$ cat config.mk
export PLATFORM = ihp-sg13g2
export DESIGN_NAME = popcount_frame_ctrl_flat
export DESIGN_NICKNAME = d
export VERILOG_FILES = /design/src/rtl/popcount_frame_ctrl_if.sv /design/src/rtl/popcount_frame_ctrl.sv /design/src/flat_wrapper.sv
export SDC_FILE = /design/constraint.sdc
export NUM_CORES = 1
export LEC_CHECK = 0
export ABC_AREA = 1
export BUFFER_PORTS_ARGS = -buffer_cell sg13g2_buf_4
export CAP_MARGIN = 20
export CORE_MARGIN = 22
export CORE_UTILIZATION = 60
export CTS_CLUSTER_DIAMETER = 150
export DETAILED_ROUTE_END_ITERATION = 10
export GPL_TIMING_DRIVEN = 0
export PLACE_DENSITY = 0.93
export SLEW_MARGIN = 10
export SYNTH_ARGS = -nofsm -noshare
export SYNTH_HDL_FRONTEND = slang
export SYNTH_SLANG_ARGS = --single-unit
export TNS_END_PERCENT = 5
$ cat constraint.sdc
create_clock -name clk -period 3.7 [get_ports clk]
set_clock_uncertainty 0.1 [all_clocks]
set_input_delay 0.37 -clock clk [delete_from_list [all_inputs] [get_ports clk]]
set_output_delay 0.37 -clock clk [all_outputs]
set_load 0.05 [all_outputs]
$ cat src/rtl/popcount_frame_ctrl_if.sv
// Word stream in, frame result out: the handshake bundle of popcount_frame_ctrl.
interface popcount_frame_ctrl_if;
    logic        in_valid;
    logic        in_ready;
    logic [15:0] in_data;
    logic        in_last;
    logic        out_valid;
    logic        out_ready;
    logic [12:0] out_sum;
    logic [7:0]  out_words;

    modport master (
        output in_valid, in_data, in_last, out_ready,
        input  in_ready, out_valid, out_sum, out_words
    );

    modport slave (
        input  in_valid, in_data, in_last, out_ready,
        output in_ready, out_valid, out_sum, out_words
    );
endinterface

$ cat src/rtl/popcount_frame_ctrl.sv
// Counts set bits over a frame of 16-bit words through a PIPE_LAT-deep popcount
// pipeline and presents the frame total and word count with a valid/ready handshake.
module popcount_frame_ctrl #(
    parameter int FRAME_LEN = 8,
    parameter int PIPE_LAT  = 4
) (
    input  logic                 clk,
    input  logic                 rst_n,
    input  logic                 enable,
    output logic                 busy,
    popcount_frame_ctrl_if.slave bus
);
    localparam int DATA_W = 16;
    localparam int PC_W   = 5;
    localparam int SUM_W  = 13;

    typedef enum logic [1:0] {IDLE, ACCUM, DRAIN, HOLD} state_t;

    state_t                     state;
    state_t                     state_nxt;
    logic        [PC_W-1:0]     pc_p  [PIPE_LAT];
    logic        [PIPE_LAT-1:0] vld_p;
    logic        [SUM_W-1:0]    acc;
    logic        [7:0]          word_cnt;
    logic        [8:0]          cnt_inc;
    logic                       accept;
    logic                       close_frame;
    logic                       pipe_empty;
    logic                       handshake;

    function automatic logic [PC_W-1:0] popcount16(input logic [DATA_W-1:0] w);
        logic [PC_W-1:0] n;
        n = '0;
        for (int i = 0; i < DATA_W; i++) n = n + {4'b0, w[i]};
        return n;
    endfunction

    assign accept      = bus.in_valid && (state == ACCUM);
    assign cnt_inc     = {1'b0, word_cnt} + 9'd1;
    assign close_frame = accept && ((cnt_inc == 9'(FRAME_LEN)) || bus.in_last);
    assign pipe_empty  = (vld_p == '0);
    assign handshake   = (state == HOLD) && bus.out_ready;

    always_comb begin
        state_nxt     = state;
        bus.in_ready  = 1'b0;
        bus.out_valid = 1'b0;
        busy          = 1'b1;
        unique case (state)
            IDLE: begin
                busy = 1'b0;
                if (enable) state_nxt = ACCUM;
            end
            ACCUM: begin
                bus.in_ready = 1'b1;
                if (close_frame) state_nxt = DRAIN;
            end
            DRAIN: begin
                if (pipe_empty) state_nxt = HOLD;
            end
            HOLD: begin
                bus.out_valid = 1'b1;
                // enable is only looked at here and in IDLE, so a frame in flight always finishes
                if (bus.out_ready) state_nxt = enable ? ACCUM : IDLE;
            end
            default: state_nxt = IDLE;
        endcase
    end

    always_ff @(posedge clk or negedge rst_n) begin
        if (!rst_n) state <= IDLE;
        else        state <= state_nxt;
    end

    // Stage p0: popcount of the accepted word; later stages only delay it
    always_ff @(posedge clk or negedge rst_n) begin
        if (!rst_n) begin
            vld_p <= '0;
            for (int i = 0; i < PIPE_LAT; i++) pc_p[i] <= '0;
        end else begin
            vld_p[0] <= accept;
            if (accept) pc_p[0] <= popcount16(bus.in_data);
            for (int i = 1; i < PIPE_LAT; i++) begin
                vld_p[i] <= vld_p[i-1];
                pc_p[i]  <= pc_p[i-1];
            end
        end
    end

    // Final stage: accumulate; the result is captured when DRAIN sees an empty pipe
    always_ff @(posedge clk or negedge rst_n) begin
        if (!rst_n) begin
            acc           <= '0;
            word_cnt      <= '0;
            bus.out_sum   <= '0;
            bus.out_words <= '0;
        end else begin
            if (handshake) begin
                acc      <= '0;
                word_cnt <= '0;
            end else begin
                if (vld_p[PIPE_LAT-1]) acc <= acc + SUM_W'(pc_p[PIPE_LAT-1]);
                if (accept)            word_cnt <= cnt_inc[7:0];
            end
            if ((state == DRAIN) && pipe_empty) begin
                bus.out_sum   <= acc;
                bus.out_words <= word_cnt;
            end
        end
    end
endmodule

$ cat src/flat_wrapper.sv
// flat-port wrapper written by rule: the top's interface ports become plain ports
module popcount_frame_ctrl_flat 
#(
    parameter int FRAME_LEN = 8,
    parameter int PIPE_LAT  = 4
)
  (clk, rst_n, enable, busy, bus_in_valid, bus_in_data, bus_in_last, bus_out_ready, bus_in_ready, bus_out_valid, bus_out_sum, bus_out_words);
  popcount_frame_ctrl_if bus_i ();
  input  logic clk;
  input  logic rst_n;
  input  logic enable;
  output logic busy;
  input wire logic [$bits(bus_i.in_valid)-1:0] bus_in_valid;
  input wire logic [$bits(bus_i.in_data)-1:0] bus_in_data;
  input wire logic [$bits(bus_i.in_last)-1:0] bus_in_last;
  input wire logic [$bits(bus_i.out_ready)-1:0] bus_out_ready;
  output wire logic [$bits(bus_i.in_ready)-1:0] bus_in_ready;
  output wire logic [$bits(bus_i.out_valid)-1:0] bus_out_valid;
  output wire logic [$bits(bus_i.out_sum)-1:0] bus_out_sum;
  output wire logic [$bits(bus_i.out_words)-1:0] bus_out_words;
  assign bus_i.in_valid = bus_in_valid;
  assign bus_i.in_data = bus_in_data;
  assign bus_i.in_last = bus_in_last;
  assign bus_i.out_ready = bus_out_ready;
  assign bus_in_ready = bus_i.in_ready;
  assign bus_out_valid = bus_i.out_valid;
  assign bus_out_sum = bus_i.out_sum;
  assign bus_out_words = bus_i.out_words;
  popcount_frame_ctrl #(.FRAME_LEN(FRAME_LEN), .PIPE_LAT(PIPE_LAT)) u_core (.clk(clk), .rst_n(rst_n), .enable(enable), .busy(busy), .bus(bus_i));
endmodule
======== Word-level counts from Yosys, hierarchy flattened ========
Index checks and enable logic that the tools add are counted.
storage, ports and cells
  output and inout bits ................... 24
  input bits .............................. 22
  logic and storage cells ................. 58
  bits in registers ....................... 68
operators by class
  $add $sub $neg .......................... 17
  equal/unequal tests ..................... 8
  reductions and logical operators ........ 10
  muxes and demuxes ....................... 13
operators with widths
  operator             count
  $add 5x1->5          14
  $mux 13              2
  $mux 8               2
  $add 13x5->13        1
  $add 8x1->9 const B  1
  $eq 9x4->1 const B   1
  $mux 2               4
  $pmux 2 s4           1
  $eq 2x2->1 const B   2
  $logic_and 1x1->1    4
  $logic_not 4->1      1
  $mux 1               4
  $ne 2x1->1 const B   2
  $ne 2x2->1 const B   2
  $reduce_and 4->1     1
  $reduce_bool 2->1    2
  $add 1x1->2          1
  $eq 2x1->1 const B   1
  $logic_not 2->1      1
  $logic_or 1x1->1     1

======== Logic depth before layout (Yosys ltp) ========
Gate-level depths: netlist of the first run.
  depth after elaboration ................. 15
  mapped depth ............................ 25
  depth with buffers taken out ............ 25

======== Least setup slack after synthesis of the first run ========
No wires, ideal clock.
  path type ............................... in2reg
  start ................................... in bus_in_data[0]
  end ..................................... reg u_core.pc_p[18] (netlist bit)
  setup time .............................. 117 ps
  buffers on the path ..................... 0
  data arrival time ....................... 1,829 ps
  required time ........................... 3,483 ps
  slack ................................... 1,654 ps
  cell stages on the path ................. 18
  cells stage by stage .................... inv_1 nand2_2 nand3_1 nand3_1 nand3_1 inv_1 a21oi_2 xnor2_1 xnor2_1 xnor2_1 xnor2_1 xnor2_1 nor2b_2 nor2b_2 nor3_2 nor2b_1 nand2_1 nand2_1
on the way
  cells in the longest elaborated chain, start to end .. 15
ends and longest elaborated chain
  item                            RTL line                   text
  start: declaration              flat_wrapper.sv:14         input wire logic [$bits(bus_i.in_data)-1:0] bus_in_data;
  $add 1x1->2                     popcount_frame_ctrl.sv:34  for (int i = 0; i < DATA_W; i++) n = n + {4'b0, w[i]};
  $add 5x1->5 (14 in a row)       popcount_frame_ctrl.sv:34
  end signal: indexed assignment  popcount_frame_ctrl.sv:85  pc_p[i] <= pc_p[i-1];
  end: declaration                popcount_frame_ctrl.sv:21  logic [PC_W-1:0] pc_p [PIPE_LAT];
Every way passes these cells.
A chain may end at the register's enable or synchronous reset.

======== Worst setup path in the final report of the first run ========
  start ................................... reg u_core.acc[1]
  end ..................................... reg u_core.acc[12]
on the way
  cells in the longest elaborated chain, start to end .. 3
ends and longest elaborated chain
  item                      RTL line                    text
  start: declaration        popcount_frame_ctrl.sv:23   logic [SUM_W-1:0] acc;
  start signal: assignment  popcount_frame_ctrl.sv:102  if (vld_p[PIPE_LAT-1]) acc <= acc + SUM_W'(pc_p[PIPE_LAT-1]);
  $add 13x5->13             popcount_frame_ctrl.sv:102
  $mux 13                   popcount_frame_ctrl.sv:102
  $mux 13                   popcount_frame_ctrl.sv:98   if (handshake) begin
Every way passes these cells. The select of a mux whose other input is x is not followed.

==> results.sh, run 1 <==
export IMPL_status="finished, violations left"
export IMPL_failed_checks="fanout limit"
export IMPL_synth_xor_area_share_pct=4.34
export IMPL_crit_start="u_core.acc[1]$_DFFE_PN0P_"
export IMPL_crit_chain="xor2_1 -> inv_1 -> nor3_1 -> a21oi_1 -> nand2b_1 -> o21ai_1 -> nand2_1 -> a21o_1 -> o21ai_1 -> nand2_1 -> nor3_1 -> and2_1 -> nand2_2 -> nor2b_2 -> nand2_1 -> nor2b_2 -> o21ai_1 -> a21oi_1"
export IMPL_synthSimpleGateAreaFrac_pct=20.3
export IMPL_die_w_um=141
export IMPL_power_density_nw_per_um2=404
export IMPL_grt_pass1_vias=2441
export IMPL_layout_drive_gt1_share_pct=17.9
export IMPL_worst_pin_slew_ns=0.263
export IMPL_ctsResizeCount=0
export IMPL_setup_viol=0
export IMPL_dr_pass1_iters=4
export IMPL_rr_startpoint="u_core.acc[1]$_DFFE_PN0P_"
export IMPL_synth_ff_type="dfrbpq_1"
export IMPL_grt_max_degree=17
export IMPL_tns_ns=0
export IMPL_post_dp_cell_area_um2=6460
export IMPL_max_stage_delay_ns=0.21
export IMPL_vias=2489
export IMPL_synth_seq_cells=68
export IMPL_drt_wirelength_per_cell_um=23.7
export IMPL_drv_slew=0
export IMPL_cts_buffers_inserted=17
export IMPL_drv_fanout=1
export IMPL_rsz0062_at_grt="false"
export IMPL_arrival_ns=2.41
export IMPL_start_util_pct=62.1
export IMPL_crit_path_max_fanout=3
export IMPL_grt_pass1_wl_um=16000
export IMPL_timing_final_crit_share_pct=62.4
export IMPL_min_from="u_core.pc_p[8]$_DFF_PN0_"
export IMPL_cts_hold_buf=0
export IMPL_min_path_type="reg -> reg"
export IMPL_n_fill_cell=372
export IMPL_final_hold_viol_count=0
export IMPL_syn_to_final_growth_pct=21.7
export IMPL_cp_end_kind="flop"
export IMPL_core_area_um2=9160
export IMPL_cts_setup_buffers=0
export IMPL_track_usage_pct=7.29
export IMPL_p_clk_share_pct=19.1
export IMPL_vdd_ir_drop_max_mv=4.47
export IMPL_p_sw_share_pct=27.9
export IMPL_ys_warn_count=1
export IMPL_synth_distinct_cells=24
export IMPL_synth_area_leaders="dfrbpq_1 59%, nor2_1 5.2%, inv_1 4.4%, nand2_1 4.2%, a21oi_1 3.8%"
export IMPL_cts_sinks=68
export IMPL_rows=25
export IMPL_die_area_um2=20000
export IMPL_viasPerCell=5.86
export IMPL_pwr_share_comb_pct=28.6
export IMPL_drc_errors=0
export IMPL_synth_top_area_share_pct=58.6
export IMPL_finalPower_mw=2.80
export IMPL_min_period_ns=2.31
export IMPL_muxShareOfSynthArea_pct=3.51
export IMPL_ant_nets=0
export IMPL_p_seq_share_pct=52.3
export IMPL_start_kind="flop"
export IMPL_crit_required_ns=3.80
export IMPL_max_freq_mhz=433
export IMPL_die_h_um=141
export IMPL_cts_max_level=4
export IMPL_clk_latency_ns=0.33
export IMPL_taps=0
export IMPL_numPortBuffers=45
export IMPL_clk_path_buf_depth=2
export IMPL_worst_slew_margin_rel_pct=89.5
export IMPL_fin_cells=425
export IMPL_io_pins=46
export IMPL_yosys_area_top_type="dfrbpq_1"
export IMPL_power_internal_mw=2.02
export IMPL_power_switching_uw=781
export IMPL_gr_total_overflow=0
export IMPL_yosysMostFrequentCell="dfrbpq_1"
export IMPL_ys_top_cells_by_count="68 x dfrbpq_1, 46 x inv_1, 41 x nor2_1"
export IMPL_place_congestion=0.501
export IMPL_netlist_instances=334
export IMPL_crit_type="reg -> reg"
export IMPL_crit_slowest_cell="dfrbpq_1"
export IMPL_syn_cell_area_um2=5690
export IMPL_ys_seq_area_share_pct=58.6
export IMPL_dp_cells=396
export IMPL_clockRootBuffer="buf_4"
export IMPL_synth_area_per_cell_um2=17.0
export IMPL_antenna_found_initial=0
export IMPL_drt_iter0_drc=145
export IMPL_fin_nets=437
export IMPL_synth_comb_area_leader="simple AND/OR/NAND/NOR gates"
export IMPL_clkTransAtPathRegs_ns=0.03
export IMPL_hold_ws_ns=0.0924
export IMPL_cts_tree="done"
export IMPL_syn_nets=356
export IMPL_num_antenna_cells=0
export IMPL_power_leakage_nw=193
export IMPL_synth_compound_area_share_pct=8.01
export IMPL_drv_cap=0
export IMPL_final_area_um2=6920
export IMPL_wl_um=10100
export IMPL_dp_hpwl_um=7670
metrics by stage:
step / util, % / worst slack (ns)
4_1_cts: 75.5 / 1.43
5_1_grt: 75.5 / 1.20
2_1_floorplan: - / 1.65
3_3_place_gp: 69.2 / 1.46
3_5_place_dp: 70.5 / 1.37
6_report: 75.5 / 1.39
path summary, 6_finish.rpt:
check                                               endpoint  depth (start not counted)  slack (ns)
max                               u_core.acc[12]$_DFFE_PN0P_                         18        1.39
min                                 u_core.pc_p[3]$_DFF_PN0_                          0        0.09
max reg2reg                       u_core.acc[12]$_DFFE_PN0P_                         18        1.39
min reg2reg                         u_core.pc_p[3]$_DFF_PN0_                          0        0.09
max in group asynchronous           u_core.pc_p[7]$_DFF_PN0_                          5        2.49
min in group asynchronous  u_core.bus.out_sum[4]$_DFFE_PN0P_                          3        0.44
layout make-up:
class / count / area, µm² / share of cell area, %
flip-flops and latches: 68 / 3330 / 48.1
multi-input cells: 213 / 2050 / 29.7
repair buffers: 62 / 777 / 11.2
inverters: 48 / 265 / 3.83
plain buffers: 5 / 36.3 / 0.524
clock buffers: 17 / 392 / 5.66
clock inverters: 12 / 65.3 / 0.944
power by group through the flow:
stage               clock, mW  combinational (mW)  sequential, mW
finish                  0.535               0.800            1.46
global route            0.570               0.869            1.48
CTS                     0.544               0.806            1.47
detailed placement          0               0.792            1.47
global placement            0               0.748            1.46
floorplan                   0               0.402            1.59
placed cells by master (no fill, tap or decap), types with 16 or more instances in the layout:
master	n
buf_1	22
nand3_1	20
buf_4	46
dfrbpq_1	68
nand2_1	33
inv_1	58
nor2_1	41
buf_8	16
nor3_1	20
o21ai_1	16
a21oi_1	24
logic make-up (layout without fill, tap and decap cells):
logic type / Yosys count / in the layout
compound gates: 47 / 47
buf+inv: 53 / 144
flops: 68 / 68
simple gates: 138 / 138
xor+xnor: 17 / 17
mux: 11 / 11
layer usage:
layer | vias up | wire length (µm) | global-route usage, %
Metal2 | 1100 | 5990 | 21.3
Metal1 | 1306 | - | -
Metal3 | 83 | 3470 | 8.98
Metal5 | - | 0 | 0
Metal4 | 0 | 600 | 0.544
state kept, by name, summed over array words and instances, names as in the netlist:
signal and count:
u_core.acc 13, u_core.bus.out_sum 13, u_core.bus.out_words 8, u_core.pc_p 20, u_core.state 2, u_core.vld_p 4
u_core.word_cnt 8
worst max-delay path: cells and delay by family, from the launching register on:
kind / cells / cell delay, ns
AND/OR/NAND/NOR: 10 / 1.16
AO/OA/AOI/OAI: 6 / 0.52
flip-flops: 1 / 0.21
XOR/XNOR: 1 / 0.12
buffers and inverters: 1 / 0.06
Power figures use the tool's default switching activity.
==> inputs of run 2 (changes only) <==
--- a/config.mk
+++ b/config.mk
@@ -9,11 +9,11 @@
 export BUFFER_PORTS_ARGS = -buffer_cell sg13g2_buf_4
 export CAP_MARGIN = 20
 export CORE_MARGIN = 22
-export CORE_UTILIZATION = 60
+export CORE_UTILIZATION = 51
 export CTS_CLUSTER_DIAMETER = 150
 export DETAILED_ROUTE_END_ITERATION = 10
 export GPL_TIMING_DRIVEN = 0
-export PLACE_DENSITY = 0.93
+export PLACE_DENSITY = 0.84
 export SLEW_MARGIN = 10
 export SYNTH_ARGS = -nofsm -noshare
 export SYNTH_HDL_FRONTEND = slang
==> constraint.sdc (replaced) <==
create_clock -name clk -period 2 [get_ports clk]
set_clock_uncertainty 0.1 [all_clocks]
set_input_delay 0.2 -clock clk [delete_from_list [all_inputs] [get_ports clk]]
set_output_delay 0.2 -clock clk [all_outputs]
set_load 0.05 [all_outputs]
==> run 2 against run 1 <==
Compared with the run above: largest power group unchanged; the run still ends with fanout limit unresolved; cell count grew 4.0%; core utilization shrank 9.3 points; non-clock buffer count grew 17; critical path depth is the same; routed wire length shrank 4.0%; clock power grew 86%; cell area grew 2.6%; setup slack lost 1.4 ns; first-iteration DRC count grew 4.1%; combinational power grew 91%; flip-flop and latch count is the same; via count shrank 1.3%.
==> results.sh, run 2 (same netlist as run 1, synthesis figures left out) <==
export IMPL_num_antenna_cells=0
export IMPL_drv_slew=0
export IMPL_reg_largest_list="u_core.pc_p (20), u_core.acc (13), u_core.bus.out_sum (13)"
export IMPL_wl_metal2_um=5950
export IMPL_cts_tree="done"
export IMPL_grt_pass1_vias=2477
export IMPL_cp_end_kind="flop"
export IMPL_grt_max_degree=17
export IMPL_dp_hpwl_um=7450
export IMPL_grt_pass1_wl_um=15400
export IMPL_dr_pass1_iters=4
export IMPL_post_dp_cell_area_um2=6460
export IMPL_clk_path_buf_depth=2
export IMPL_ff2ff_path_depth=18
export IMPL_clkTransAtPathRegs_ns=0.03
export IMPL_final_hold_viol_count=0
export IMPL_p_clk_share_pct=19.0
export IMPL_drv_fanout=1
export IMPL_failed_checks="fanout limit"
export IMPL_crit_type="reg -> reg"
export IMPL_min_path_type="in -> reg"
export IMPL_wl_metal3_um=3560
export IMPL_layout_drive_gt1_share_pct=19.2
export IMPL_drv_cap=0
export IMPL_post_place_ws_ns=-0.165
export IMPL_vdd_ir_drop_max_mv=8.82
export IMPL_p_sw_share_pct=28.0
export IMPL_die_area_um2=22400
export IMPL_start_util_pct=53.0
export IMPL_syn_to_final_growth_pct=24.9
export IMPL_min_from="bus_out_ready"
export IMPL_worstReg2RegEnd="u_core.acc[12]$_DFFE_PN0P_"
export IMPL_crit_path_max_fanout=3
export IMPL_crit_chain="xor2_1 -> inv_2 -> nor3_2 -> a21oi_2 -> nand2b_1 -> o21ai_1 -> nand2_1 -> a21o_1 -> o21ai_1 -> nand2_1 -> nor3_2 -> and2_2 -> nand2_2 -> nor2b_2 -> nand2_2 -> nor2b_2 -> buf_1 -> a21oi_1"
export IMPL_ant_nets=0
export IMPL_numPortBuffers=45
export IMPL_final_core_util_pct=66.2
export IMPL_dr_wl_metal4_um=136
export IMPL_power_density_nw_per_um2=736
export IMPL_setup_viol=0
export IMPL_power_switching_mw=1.46
export IMPL_die_h_um=150
export IMPL_clk_latency_ns=0.33
export IMPL_vias=2457
export IMPL_final_cell_mix="66 x dfrbpq_1, 57 x inv_1, 46 x buf_4, 41 x nor2_1, 35 x buf_1"
export IMPL_reg2reg_setup_slack_ns=0.04
export IMPL_power_leakage_nw=280
export IMPL_min_to="u_core.state[0]$_DFFE_PN0P_"
export IMPL_worst_slew_margin_rel_pct=88.5
export IMPL_wl_um=9650
export IMPL_rr_startpoint="u_core.acc[1]$_DFFE_PN0P_"
export IMPL_track_usage_pct=6.16
export IMPL_n_fill_cell=499
export IMPL_max_freq_mhz=510
export IMPL_min_path_cells=4
export IMPL_gr_total_overflow=0
export IMPL_crit_slowest_cell="dfrbpq_2"
export IMPL_setup_ws_ns=0.0381
export IMPL_p_seq_share_pct=51.8
export IMPL_cp_top_family="simple AND/OR/NAND/NOR gates"
export IMPL_antenna_found_initial=0
export IMPL_cts_sinks=68
export IMPL_largest_register="u_core.pc_p"
export IMPL_die_w_um=150
export IMPL_rsz0062_at_grt="true"
export IMPL_top_layer="Metal4"
export IMPL_final_common_cell="dfrbpq_1"
export IMPL_fin_nets=454
export IMPL_cts_max_level=4
export IMPL_final_area_um2=7100
export IMPL_min_period_ns=1.96
export IMPL_cts_buffers_inserted=17
export IMPL_viasPerCell=5.56
export IMPL_drt_iter0_drc=151
export IMPL_drt_wirelength_per_cell_um=21.8
export IMPL_core_area_um2=10700
export IMPL_place_congestion=0.497
export IMPL_clockRootBuffer="buf_4"
export IMPL_power_internal_mw=3.77
export IMPL_timing_final_crit_share_pct=98.1
export IMPL_arrival_ns=2.07
export IMPL_cp_num_buf_inv=2
export IMPL_start_kind="flop"
export IMPL_largest_reg_flops=20
export IMPL_max_stage_delay_ns=0.20
export IMPL_status="finished, violations left"
export IMPL_drc_errors=0
export IMPL_io_pins=46
export IMPL_hold_ws_ns=0.0745
export IMPL_finalPower_mw=5.23
export IMPL_rows=27
export IMPL_worst_pin_slew_ns=0.287
export IMPL_taps=0
export IMPL_pwr_share_comb_pct=29.2
export IMPL_crit_required_ns=2.11
[run 2: changes by cell type in the layout (fill, tap and decap cells not counted), sizes merged]
cell and change:
dlygate4sd3 +3, buf +14
[run 2: metal layers]
layer   vias to the layer above  global-route usage [%]
Metal1                     1336                       -
Metal2                     1086                    17.5
Metal3                       35                    8.34
Metal4                        0                       0
Metal5                        -                       0
[run 2: power by group through the flow]
| stage | registers (mW) | clock network, mW | logic, mW |
|---|---|---|---|
| floorplan | 2.93 | 0 | 0.744 |
| CTS | 2.71 | 1.01 | 1.49 |
| global placement | 2.70 | 0 | 1.39 |
| finish | 2.71 | 0.993 | 1.53 |
| global route | 2.74 | 1.06 | 1.67 |
| detailed placement | 2.72 | 0 | 1.47 |
[run 2: how the worst max path moves through the flow]
stage / startpoint / end / cells after the start
CTS: u_core.acc[1]$_DFFE_PN0P_ / u_core.acc[12]$_DFFE_PN0P_ / 18
finish: u_core.acc[1]$_DFFE_PN0P_ / u_core.acc[12]$_DFFE_PN0P_ / 18
global route: u_core.pc_p[1]$_DFF_PN0_ / u_core.acc[12]$_DFFE_PN0P_ / 18
detailed placement: bus_in_data[1] / u_core.pc_p[18]$_DFFE_PN0P_ / 23
global placement: bus_in_data[0] / u_core.pc_p[18]$_DFFE_PN0P_ / 19
floorplan: bus_in_data[0] / u_core.pc_p[18]$_DFFE_PN0P_ / 18
[run 2: final cells by class]
type / count / area, µm² / area share, %
clock buffer: 17 / 392 / 5.52
inverter: 48 / 267 / 3.75
timing repair buffer: 79 / 929 / 13.1
multi-input combinational: 213 / 2080 / 29.3
buffer: 5 / 36.3 / 0.511
clock inverter: 12 / 65.3 / 0.920
sequential: 68 / 3330 / 46.9
[run 2: worst register-to-register path: stages, from the launching register on]
cell	delay [ns]
dfrbpq_2	0.20
xor2_1	0.13
inv_2	0.06
nor3_2	0.11
a21oi_2	0.06
nand2b_1	0.11
o21ai_1	0.07
nand2_1	0.08
a21o_1	0.13
o21ai_1	0.06
nand2_1	0.10
nor3_2	0.10
and2_2	0.14
nand2_2	0.06
nor2b_2	0.07
nand2_2	0.06
nor2b_2	0.07
buf_1	0.08
a21oi_1	0.05
[run 2: metrics by stage]
step,instances,TNS [ns]
floorplan,334,0
global placement,379,-0.159
detailed placement,395,-0.762
CTS,429,0
global route,442,-0.282
finish,442,0
[run 2: repair_timing]
action | CTS | global route
pin swaps | 4 | 8
hold buffers | 2 | 1
resized for setup | 4 | 5
endpoints found under the setup margin | 3 | 7
gates cloned | 0 | 0
endpoints found under the hold margin | 2 | 1
setup buffers | 3 | 12
==> inputs of run 3 (changes only) <==
--- a/config.mk
+++ b/config.mk
@@ -13,7 +13,8 @@
 export CTS_CLUSTER_DIAMETER = 150
 export DETAILED_ROUTE_END_ITERATION = 10
 export GPL_TIMING_DRIVEN = 0
-export PLACE_DENSITY = 0.84
+export HOLD_SLACK_MARGIN = 0.1
+export PLACE_DENSITY_LB_ADDON = 0.2
 export SLEW_MARGIN = 10
 export SYNTH_ARGS = -nofsm -noshare
 export SYNTH_HDL_FRONTEND = slang
==> run 3 against run 2 <==
Compared with the run above: the flow finishes with violations (fanout limit, setup timing); non-clock buffer count grew 26; clock-buffer cell count unchanged; critical path depth rose by 1; sequential share of layout area is 2.0 points lower; via count increased by 5.4%; global-route usage is 0.18 points higher; clock power about the same; cell count grew 5.9%.
==> results.sh, run 3 (same netlist as run 1, synthesis figures left out) <==
export IMPL_ant_nets=0
export IMPL_vias=2589
export IMPL_power_leakage_nw=263
export IMPL_layout_drive_gt1_share_pct=18.6
export IMPL_crit_required_ns=2.11
export IMPL_metal3_usage_pct=9.50
export IMPL_clk_path_buf_depth=2
export IMPL_viasPerCell=5.53
export IMPL_arrival_ns=2.15
export IMPL_min_from="u_core.vld_p[1]$_DFF_PN0_"
export IMPL_drt_iter0_drc=140
export IMPL_die_w_um=150
export IMPL_largest_register="u_core.pc_p"
export IMPL_hold_ws_ns=0.104
export IMPL_finalPower_mw=5.47
export IMPL_cp_end_kind="flop"
export IMPL_crit_chain="xor2_1 -> inv_1 -> nor3_2 -> a21oi_2 -> nand2b_1 -> buf_1 -> o21ai_1 -> nand2_1 -> a21o_1 -> o21ai_1 -> nand2_1 -> nor3_2 -> and2_2 -> nand2_2 -> nor2b_2 -> nand2_2 -> nor2b_2 -> o21ai_1 -> a21oi_1"
export IMPL_syn_to_final_growth_pct=30.4
export IMPL_wl_um=9900
export IMPL_worst_slew_margin_rel_pct=89.0
export IMPL_cpMostUsedCell="o21ai_1"
export IMPL_final_common_cell="dfrbpq_1"
export IMPL_power_density_nw_per_um2=738
export IMPL_cts_max_level=4
export IMPL_antenna_found_initial=0
export IMPL_final_hold_viol_count=0
export IMPL_fin_nets=480
export IMPL_start_kind="flop"
export IMPL_failed_checks="fanout limit, setup timing"
export IMPL_crit_start="u_core.pc_p[1]$_DFF_PN0_"
export IMPL_core_area_um2=10700
export IMPL_clkTransAtPathRegs_ns=0.03
export IMPL_timing_final_crit_share_pct=102
export IMPL_dr_pass1_iters=5
export IMPL_final_core_util_pct=69.1
export IMPL_taps=0
export IMPL_grtUsagemetal2_pct=16.6
export IMPL_place_congestion=0.511
export IMPL_numPortBuffers=45
export IMPL_min_path_type="reg -> reg"
export IMPL_min_period_ns=2.04
export IMPL_grt_pass1_wl_um=15800
export IMPL_reg_largest_list="u_core.pc_p (20), u_core.acc (13), u_core.bus.out_sum (13)"
export IMPL_dp_cells=394
export IMPL_min_path_cells=0
export IMPL_worst_pin_slew_ns=0.275
export IMPL_reg2reg_setup_slack_ns=-0.04
export IMPL_cts_sinks=68
export IMPL_cts_tree="done"
export IMPL_die_area_um2=22400
export IMPL_drv_cap=0
export IMPL_setup_ws_ns=-0.0429
export IMPL_drv_fanout=1
export IMPL_rows=27
export IMPL_setup_viol=2
export IMPL_grt_busiest_layer="Metal2"
export IMPL_io_pins=46
export IMPL_clk_latency_ns=0.33
export IMPL_ff2ff_path_depth=19
export IMPL_min_to="u_core.vld_p[2]$_DFF_PN0_"
export IMPL_dp_hpwl_um=7050
export IMPL_worstReg2RegEnd="u_core.acc[12]$_DFFE_PN0P_"
export IMPL_crit_type="reg -> reg"
export IMPL_vdd_ir_drop_max_mv=5.25
export IMPL_rsz0062_at_grt="true"
export IMPL_max_stage_delay_ns=0.20
export IMPL_drc_errors=0
export IMPL_grt_max_degree=17
export IMPL_drt_wirelength_per_cell_um=21.2
export IMPL_rr_startpoint="u_core.pc_p[1]$_DFF_PN0_"
export IMPL_max_freq_mhz=489
export IMPL_final_cell_mix="66 x dfrbpq_1, 58 x inv_1, 46 x buf_4, 45 x buf_1, 41 x nor2_1"
export IMPL_start_util_pct=53.0
export IMPL_drv_slew=0
export IMPL_crit_slowest_cell="dfrbpq_2"
export IMPL_clockRootBuffer="buf_4"
export IMPL_die_h_um=150
export IMPL_gr_total_overflow=0
export IMPL_status="finished, violations left"
export IMPL_crit_path_max_fanout=3
export IMPL_cts_buffers_inserted=17
export IMPL_post_place_ws_ns=-0.188
export IMPL_track_usage_pct=6.34
export IMPL_fin_cells=468
export IMPL_grt_pass1_vias=2583
export IMPL_largest_reg_flops=20
export IMPL_num_antenna_cells=0
export IMPL_metal4_usage_pct=0.210
==> run 3: cell count changes in the layout (fill, tap and decap cells not counted), sizes merged <==
| cell | change |
|---|---|
| buf | +13 |
| dlygate4sd3 | +13 |
==> run 3: metal layers <==
| layer | vias up | routed length, µm |
|---|---|---|
| Metal3 | 47 | 3970 |
| Metal1 | 1395 | - |
| Metal5 | - | 0 |
| Metal4 | 0 | 212 |
| Metal2 | 1147 | 5720 |
==> run 3: power by group <==
group,internal (mW),switching [mW],total (mW)
Clock,0.620,0.385,1.01
Combinational,0.803,0.960,1.76
Sequential,2.54,0.161,2.70
Total,3.96,1.51,5.47
==> run 3: worst max path at each step <==
stage                                        endpoint  cells after the start
after floorplan           u_core.pc_p[18]$_DFFE_PN0P_                     18
after global placement    u_core.pc_p[18]$_DFFE_PN0P_                     19
after detailed placement   u_core.acc[12]$_DFFE_PN0P_                     18
after CTS                  u_core.acc[12]$_DFFE_PN0P_                     18
after global routing       u_core.acc[12]$_DFFE_PN0P_                     19
final                      u_core.acc[12]$_DFFE_PN0P_                     19
==> run 3: final cells by class <==
type / instances / area [µm²]
Fill cell: 492 / 3310
Clock buffer: 17 / 392
Buffer: 5 / 36.3
Timing Repair Buffer: 105 / 1240
Inverter: 48 / 265
Multi-Input combinational cell: 213 / 2080
Sequential cell: 68 / 3330
Clock inverter: 12 / 65.3
==> run 3: metrics by stage <==
step | cell area [µm²] | TNS (ns)
after floorplan | 5690 | 0
after global placement | 6340 | -0.269
after detailed placement | 6450 | -0.972
after CTS | 7350 | 0
after global routing | 7410 | -0.638
final | 7410 | -0.0781
==> run 3: worst max-delay path: cells and delay by family, from the launching register on <==
| kind | cells | cell delay, ns |
|---|---|---|
| flops | 1 | 0.20 |
| xor+xnor | 1 | 0.12 |
| simple gates | 10 | 0.90 |
| buf+inv | 2 | 0.15 |
| compound gates | 6 | 0.46 |
==> run 3: what timing repair did <==
item,4_1_cts,5_1_grt
gates cloned,0,0
hold buffers,16,0
pin swaps,6,8
gates resized for setup,5,6
endpoints found under the hold margin,16,0
setup buffers,22,9
setup endpoints to repair,3,9
